===== src/rtl/alu_share_arbiter.sv =====
// Round-robin arbiter that time-shares one combinational ALU between the integer
// pipeline (port 0) and the approximate-accumulate engine (port 1).
module alu_share_arbiter #(
  parameter int DATA_W = 32,
  parameter int OP_W   = 5,
  parameter int CNT_W  = 16
) (
  input  logic              clk,
  input  logic              reset,
  input  logic [1:0]        req_valid,
  output logic [1:0]        req_ready,
  input  logic [OP_W-1:0]   req_op0,
  input  logic [OP_W-1:0]   req_op1,
  input  logic [DATA_W-1:0] req_a0,
  input  logic [DATA_W-1:0] req_a1,
  input  logic [DATA_W-1:0] req_b0,
  input  logic [DATA_W-1:0] req_b1,
  output logic [1:0]        rsp_valid,
  input  logic [1:0]        rsp_ready,
  output logic [DATA_W-1:0] rsp_data,
  output logic [OP_W-1:0]   alu_decode,
  output logic [DATA_W-1:0] alu_a,
  output logic [DATA_W-1:0] alu_x,
  input  logic [DATA_W-1:0] alu_result,
  output logic              busy,
  output logic [CNT_W-1:0]  ops_done
);

  typedef enum logic [1:0] {IDLE, EXEC, RESP} state_t;

  state_t state;
  state_t state_next;
  logic   ptr;
  logic   grant_q;
  logic   grant_sel;
  logic   handshake;
  logic   rsp_done;

  // The pointer only breaks ties; a lone requester always wins.
  always_comb begin
    if (req_valid == 2'b11) grant_sel = ptr;
    else                    grant_sel = req_valid[1];
  end

  assign handshake = (state == IDLE) && (req_valid != 2'b00);
  assign rsp_done  = (state == RESP) && rsp_ready[grant_q];

  always_ff @(posedge clk) begin
    if (reset) state <= IDLE;
    else       state <= state_next;
  end

  always_comb begin
    state_next = state;
    case (state)
      IDLE:    if (handshake) state_next = EXEC;
      EXEC:    state_next = RESP;
      RESP:    if (rsp_done) state_next = IDLE;
      default: state_next = IDLE;
    endcase
  end

  always_comb begin
    req_ready = 2'b00;
    if (handshake) req_ready[grant_sel] = 1'b1;
    busy = (state != IDLE);
  end

  always_ff @(posedge clk) begin
    if (reset) begin
      alu_decode <= '0;
      alu_a      <= '0;
      alu_x      <= '0;
      rsp_data   <= '0;
      rsp_valid  <= 2'b00;
      ops_done   <= '0;
      ptr        <= 1'b0;
      grant_q    <= 1'b0;
    end else begin
      if (handshake) begin
        alu_decode <= grant_sel ? req_op1 : req_op0;
        alu_a      <= grant_sel ? req_a1  : req_a0;
        alu_x      <= grant_sel ? req_b1  : req_b0;
        grant_q    <= grant_sel;
      end
      if (state == EXEC) begin
        rsp_data  <= alu_result;
        rsp_valid <= grant_q ? 2'b10 : 2'b01;
      end
      // Completion hands priority to the requester that was not just served.
      if (rsp_done) begin
        rsp_valid <= 2'b00;
        ops_done  <= ops_done + CNT_W'(1);
        ptr       <= ~grant_q;
      end
    end
  end

endmodule

===== config.mk =====
export PLATFORM = asap7
export DESIGN_NAME = alu_share_arbiter
export DESIGN_NICKNAME = d
export VERILOG_FILES = /design/src/rtl/alu_share_arbiter.sv
export SDC_FILE = /design/constraint.sdc
export NUM_CORES = 1
export LEC_CHECK = 0
export ABC_AREA = 1
export BUFFER_PORTS_ARGS = -buffer_cell BUFx2_ASAP7_75t_R
export CORE_ASPECT_RATIO = 2
export CORE_UTILIZATION = 49
export CORNER = TC
export DETAILED_ROUTE_END_ITERATION = 12
export PLACE_DENSITY = 0.87
export SETUP_SLACK_MARGIN = 40.0
export SYNTH_ARGS = -nofsm -noshare
export SYNTH_HDL_FRONTEND = slang
export SYNTH_SLANG_ARGS = --single-unit

===== constraint.sdc =====
# times in ps, capacitances in fF
create_clock -name clk -period 365 [get_ports clk]
set_clock_uncertainty 20 [all_clocks]
set_input_delay 109.5 -clock clk [delete_from_list [all_inputs] [get_ports clk]]
set_output_delay 109.5 -clock clk [all_outputs]
set_load 10 [all_outputs]

* Word level (Yosys, flattened, before mapping)
Index checks and enable logic that the tools add are counted.
Word-level totals: register bits after elaboration 123, latch bits 0, bits in writable memories 0, bits in read-only memories 0, bits of input ports 176, output and inout bits 122, word-level logic and storage cells 40, memories 0
Cells by class: add/sub/neg operators 1, $mul 0, div/mod/pow operators 0, order comparisons 3, eq/ne operators 5, shifts and indexed selects 0, mux-type cells 13, bitwise gates (word level) 1, reduce and logical (&&, ||, !) cells 8
Operator list (number):
- $mux W32 | 2
- $add A16 B1 Y16 const B | 1
- $mux W2 | 4
- $pmux W2 S3 | 1
- $mux W5 | 1
- $eq A2 B2 Y1 const B | 2
- $lt A1 B2 Y1 const B | 2
- $mux W1 | 4
- $ne A2 B2 Y1 const B | 2
- $reduce_bool A2 Y1 | 2
- $logic_and A1 B1 Y1 | 3
- $eq A2 B1 Y1 const B | 1
- $logic_not A2 Y1 | 1
- $reduce_and A2 Y1 | 1
- $reduce_or A2 Y1 | 1
- $demux W1 S1 | 1
- $ge A1 B1 Y1 const B | 1
- $not A1 Y1 | 1

* Longest topological paths before layout
Gate-level depths: netlist of run 1.
depth in word-level cells 7, gate-level depth with buffers 7, mapped depth without buffers 7

* Least setup slack after synthesis of run 1
OpenSTA, ideal clock, no wires.
path type input -> output, start input port req_valid[1], end output port req_ready[1], data arrival time 230.2 ps, required time 235.5 ps, slack 5.3 ps, stages on the path 4, path buffers 1, cell sequence INVx1 -> AO21x1 -> NOR2x1 -> BUFx2
On the way: longest elaborated chain between the ends 7, elaborated cells between the ends (all ways) 10, classes of those cells order compare (2); eq/ne (1); mux (4); reduce/logical (3)
Ends and longest elaborated chain:
- start, declared | RTL line 10 | input logic [1:0] req_valid,
- $eq A2 B2 Y1 | RTL line 41 | if (req_valid == 2'b11) grant_sel = ptr;
- $mux W1 | RTL line 41
- $lt A1 B2 Y1 (implied by the code) / $ge A1 B1 Y1 (equally long branches) | RTL line 65 | if (handshake) req_ready[grant_sel] = 1'b1;
- $logic_and A1 B1 Y1 (implied by the code) | RTL line 65
- $mux W1 (implied by the code) | RTL line 65
- $demux W1 S1 | RTL line 65
- $mux W2 * | RTL line 65
- end, declared | RTL line 11 | output logic [1:0] req_ready,
Every way passes the cells marked *; elsewhere a longest branch is shown, timed or not.

* Final worst setup path of run 1
start register state[0], end output port req_ready[0]
On the way: longest elaborated chain between the ends 3
Ends and longest elaborated chain:
- start, declared | RTL line 31 | state_t state;
- start signal, assigned | RTL line 50 | else state <= state_next;
- $logic_not A2 Y1 | RTL line 45 | assign handshake = (state == IDLE) && (req_valid != 2'b00);
- $logic_and A1 B1 Y1 | RTL line 45
- $mux W2 | RTL line 65
No other way between the ends.

==> metrics.md, run 1 <==
| Metric | Value |
|---|---|
| Final HPWL DP | `1.701 mm` |
| Routability Congestion | `0.5477` |
| F_max | `2711 MHz` |
| Synth cell types | `22` |
| Row cnt | `69` |
| Final non-filler cell total | `1,134` |
| Mapped Nets | `850` |
| Most frequent CP cell | `NAND2x2` |
| Root cell of the clock tree | `BUFx4` |
| Worst ir drop on vdd | `4.396 mV` |
| Clock share of power | `32.6%` |
| Fraction of layout cells with a size suffix above 1 | `46.39%` |
| CP Launch Type | `flop` |
| RSZ-0062 raised after global routing | `yes` |
| Via count | `7,034` |
| Pint | `847.6 µW` |
| Static Leak | `about 110 nW` |
| Setup TNS | `-3.831 ps` |
| ANT cells | `0` |
| Synth Warn # | `1` |
| Crit end category | `output pin` |
| Actual slew at the worst max-slew pin | `197.6 ps` |
| CTS max path bufs | `2` |
| Largest net degree at the start of global routing | `75` |
| Worst Hold Depth | `3` |
| Routed Antenna Nets | `0` |
| WL/cell | `1.952 µm` |
| Final #Nets | `1,160` |
| Synth area leaders | `DFFHQNx1, AOI22x1, AOI21x1, NAND2x1, OA21x2` |
| Max Cap Violations | `0` |
| TritonCTS Buffers | `17` |
| Post-placement cell area | `110.7 µm²` |
| Synthesized area | `between 80 and 90 µm²` |
| Gate Count Post-Synth | `roughly 670` |
| Post-route cell area | `between 100 and 150 µm²` |
| WP data required | `236 ps` |
| CP delay by family, top | `flip-flops` |
| Tmin final | `368.8 ps` |
| PD cells | `roughly 11,000 nW/µm²` |
| Register bit total from synthesis | `123` |
| Sequential fraction of the synthesis area | `41.46%` |
| Status | `finished with violations` |
| Via density | `6.203` |
| Syn Area/Cell | `0.1283 µm²` |
| Total GRT Usage | `11.46%` |
| Worst slew margin | `roughly two fifths` |
| Top cell type's share of synthesized area | `41.46%` |
| R2R depth | `6` |
| NetSw | `443.9 µW` |
| WS Path Type | `reg2out` |
| Max Slew Vio Count | `0` |
| Total Routed Length | `2.214 mm` |
| Combinational share of power | `31.6%` |
| Area delta synth->final | `38.03%` |
| Pre-CTS setup slack | `-11.34 ps` |
| PnR worst setup slack | `-3.831 ps` |
| Tightest Hold Check Type | `in2reg` |
| Die X | `11.40 µm` |
| CTS tree | `built` |
| Overall power | `1.292 mW` |
| Pre-antenna DRT Iters | `3` |
| Chip Height | `20.79 µm` |
| Core area | `~170 µm²` |
| Detailed router's first-iteration violation count | `107` |
| Switching Share | `between 30% and 40%` |
| Die Area | `about 240 µm²` |
| Hold slack final | `27.79 ps` |
| Aggregate global routing overflow | `0` |
| Clock sinks | `123` |
| Inst Count DP | `1,082` |
| Crit path max fanout | `3` |
| Final Util | `68.60%` |
| Buf/Inv on CP | `2` |
| Yosys top cell by area | `DFFHQNx1` |
| # setup viols final | `1` |
| First-pass GRT wire length | `~3.4 mm` |
| Max H-tree Level | `4` |
| Vias in the first global route | `7,098` |
| Clk Latency, worst-skew pair | `83 ps` |
| I/O Pins | `298` |
| Worst-path clk slew | `about 14 ps` |
| Final Cycle Share | `101.0%` |
| Violated checks | `negative setup slack` |
| Crit-path cells | `NAND2x2, NOR2x2, NAND2x2, INVx3, BUFx6f` |
| Commonest non-fill, non-tap cell in the layout | `BUFx2` |
| Port Buffer Count | `297` |
| Commonest non-fill, non-tap cells in the layout | `BUFx2, INVx1, DFFHQNx1` |
| Slowest CP cell | `DFFHQNx1` |
| Seq pwr share | `35.9%` |
| CP Depth | `5` |
| DRC | `0` |
| CP peak stage delay | `between 60 and 70 ps` |
| Final Hold Fails | `0` |
| Starting Density | `49.70%` |
| Crit path DAT | `roughly 240 ps` |
## kinds of logic after synthesis
kind of cell / after synthesis / share of synthesized area (%)
AO/OA/AOI/OAI: 229 / 32.04
buffers and inverters: 175 / 10.82
AND/OR/NAND/NOR: 147 / 15.68
flip-flops: 123 / 41.46
## tightest hold or removal path, delay by kind of cell
family	cells	cell delay, ps
compound gates	2	18
buf+inv	1	16
## what timing repair did
action	CTS	global route
setup buffers	15	6
hold buffers	0	0
setup endpoints to repair	19	74
resized for setup	33	72
pin swaps	1	0
## Yosys cell counts, drive strengths merged
cell	instances
OA21	69
DFFHQN	123
AOI221	1
INV	133
NAND2	90
AND2	12
BUF	42
NOR2	31
AOI22	69
AO21	5
AOI21	74
OAI21	9
AND3	6
AOI211	1
OA211	1
NAND3	8
## layer usage
| metal | share of wire (%) | vias to the layer above | wire length [µm] | global-route usage, % |
|---|---|---|---|---|
| M1 | - | 2793 | - | - |
| M2 | 29 | 3591 | 637 | 20.17 |
| M3 | 48 | 446 | 1072 | 23.21 |
| M4 | 12 | 204 | 267 | 5.432 |
| M5 | 11 | 0 | 236 | 7.373 |
| M6 | 0 | 0 | 0 | 0 |
| M7 | 0 | - | 0 | 0 |
## power by group through the flow
stage / clock network, mW / logic, mW / registers (mW)
6_report: 0.421 / 0.408 / 0.463
4_1_cts: 0.425 / 0.401 / 0.463
2_1_floorplan: 0 / 0.304 / 0.474
3_3_place_gp: 0 / 0.392 / 0.475
5_1_grt: 0.437 / 0.421 / 0.464
3_5_place_dp: 0 / 0.395 / 0.475
## sequential cells by signal, indices dropped and copies added (netlist names)
register	count
alu_a	32
alu_decode	5
alu_x	32
grant_q	1
ops_done	16
ptr	1
rsp_data	32
rsp_valid	2
state	2
## layout make-up
type                            instances  area (µm²)
Clock buffer                           27       4.709
Clock inverter                          4      0.2916
Inverter                              133       6.036
Tap cell                              138       4.024
Sequential cell                       123       35.88
Multi-Input combinational cell        376       41.41
Fill cell                             863       54.65
Timing Repair Buffer                  333       27.05
## worst paths after layout
check	start	endpoint	slack, ps
setup / recovery	state[0]	req_ready[0]	-4
setup reg to reg	state[0]	alu_x[19]	58
hold reg to reg	ptr	ptr	42
hold / removal	req_b1[31]	alu_x[31]	28
No activity file was read; power rests on OpenSTA's default activity.
==> inputs of run 2 (changes only) <==
Settings changed: CORE_ASPECT_RATIO 2 to 1.75.
==> metrics.md, run 2 (synthesis results as in run 1) <==
| Metric | Value |
|---|---|
| WS Path Type | `reg2out` |
| First-pass GRT wire length | `3.454 mm` |
| Worst slew margin | `19.29%` |
| I/O Pins | `between 200 and 300` |
| PnR worst setup slack | `1.295 ps` |
| Total of fill cells in the finished design | `862` |
| Commonest non-fill, non-tap cells in the layout | `BUFx2, INVx1, DFFHQNx1` |
| CP peak stage delay | `63 ps` |
| Actual slew at the worst max-slew pin | `258.3 ps` |
| PD cells | `between 10,000 and 15,000 nW/µm²` |
| R2R Path Start | `state[1]` |
| Pre-CTS setup slack | `-2.589 ps` |
| Status | `finished clean` |
| Most frequent CP cell | `NAND2x2` |
| # setup viols final | `0` |
| Routed Antenna Nets | `0` |
| Hold-fix buffers, CTS | `0` |
| Max H-tree Level | `4` |
| Final HPWL DP | `about 1.7 mm` |
| Buf/Inv on CP | `2` |
| Port Buffer Count | `slightly below 300` |
| Via count | `7,082` |
| RSZ-0062 raised after global routing | `yes` |
| Core area | `172.6 µm²` |
| Clock sinks | `123` |
| Largest net degree at the start of global routing | `71` |
| Post-placement cell area | `110.4 µm²` |
| Row cnt | `64` |
| Aggregate global routing overflow | `0` |
| CP delay by family, top | `flip-flops` |
| CP Depth | `5` |
| DRC | `0` |
| End of the critical path | `req_ready[0]` |
| Top Registers | `alu_a x32, alu_x x32, rsp_data x32` |
| Root cell of the clock tree | `BUFx4` |
| Total Routed Length | `~2.3 mm` |
| CP Launch Type | `flop` |
| FF-to-FF setup slack | `between 10 and 15 ps` |
| Final Hold Fails | `0` |
| Final non-filler cell total | `about 1,100` |
| Final #Nets | `1,168` |
| Post-route cell area | `121.0 µm²` |
| Final Util | `70.11%` |
| CTS max path bufs | `2` |
| Tightest Hold Check Type | `in2reg` |
| Via density | `6.251` |
| Final Cycle Share | `approximately 100%` |
| Starting Density | `between 50% and 60%` |
| Slowest CP cell | `DFFHQNx1` |
| Wire length on M4 | `approximately 270 µm` |
| Detailed router's first-iteration violation count | `138` |
| Fraction of layout cells with a size suffix above 1 | `a little under half` |
| CTS tree | `built` |
| Worst ir drop on vdd | `6.293 mV` |
| Crit-path cells | `NAND2x2, NOR2x2, NAND2x2, INVx3, BUFx6f` |
| F_max | `2749 MHz` |
| Overall power | `1.369 mW` |
| Routed length on M3 | `1.103 mm` |
| Routability Congestion | `between 0.5 and 0.6` |
| R2R depth | `7` |
| Crit path max fanout | `2` |
| ANT cells | `0` |
| Static Leak | `115.4 nW` |
| Die Area | `235.7 µm²` |
| Chip Height | `19.58 µm` |
| Vias in the first global route | `between 7,000 and 8,000` |
| WL/cell | `1.999 µm` |
| CP startpoint | `state[1]` |
| TritonCTS Buffers | `17` |
| Crit end category | `output pin` |
| Reg-to-Reg End | `alu_x[28]` |
| Commonest non-fill, non-tap cell in the layout | `BUFx2` |
| Max Slew Vio Count | `0` |
| M2 wire length | `674 µm` |
| Max Cap Violations | `0` |
| Clk Latency, worst-skew pair | `84 ps` |
| Inst Count DP | `1,074` |
| Total GRT Usage | `a little under an eighth` |
| Pre-antenna DRT Iters | `4` |
| Tmin final | `363.7 ps` |
| Die X | `12.04 µm` |
| Area delta synth->final | `39.91%` |
| Worst-path clk slew | `15 ps` |
| WP data required | `about 240 ps` |
| Crit path DAT | `about 230 ps` |
run 2: changes by cell type in the layout (fill, tap and decap cells not counted), moves of 2 or more:
cell	before	now
BUFx24	0	3
BUFx6f	13	15
BUFx10	21	18
BUFx2	221	204
BUFx4f	9	6
BUFx3	95	119
run 2: layout make-up:
cell class,count,area [µm²],share of cell area [%]
multi-input cells,376,41.41,34.21
clock buffers,26,5.468,4.518
well taps,128,3.732,3.084
inverters,133,6.036,4.987
repair buffers,341,28.05,23.18
flip-flops and latches,123,35.87,29.63
clock inverters,6,0.4666,0.3855
run 2: metal layers:
layer / vias up / part of all wire (%) / GRT usage, %
M1: 2810 / - / -
M2: 3588 / 30 / 20.95
M3: 485 / 49 / 23.13
M4: 199 / 12 / 5.333
M5: 0 / 9.8 / 6.998
M6: 0 / 0 / 0
M7: - / 0 / 0
run 2: repair_timing:
action / in CTS / in global routing
pin swaps: 2 / 2
setup endpoints to repair: 19 / 93
setup buffers: 16 / 11
gates resized for setup: 32 / 92
run 2: per-stage QoR:
stage	hold slack, ps	TNS [ps]
finish	27.28	0
global route	21.98	-18.54
CTS	23.23	-5.569
detailed placement	38.55	-2.589
global placement	37.91	-2.863
floorplan	35.53	0
run 2: how the worst min path moves through the flow:
stage / endpoint / from / cells after the start / slack (ps)
2_1_floorplan: ops_done[3] / ops_done[3] / 1 / 36
3_3_place_gp: ops_done[3] / ops_done[3] / 1 / 38
3_5_place_dp: ops_done[3] / ops_done[3] / 1 / 39
4_1_cts: alu_x[8] / req_b0[8] / 3 / 23
5_1_grt: alu_x[28] / req_b0[28] / 3 / 22
6_report: alu_a[7] / req_a0[7] / 3 / 27
run 2: worst reg2reg max path, stage by stage (launching register included):
cell and delay, ps:
DFFHQNx1 63, NAND2x2 23, BUFx6f 22, NOR2x2 12, BUFx3 20, BUFx6f 32
NAND2x1 130, AOI21x1 19
run 2: report_power, final:
group	internal, mW	switching [mW]
combinational	0.141	0.274
sequential	0.452	0.0104
clock	0.318	0.173
total	0.911	0.457
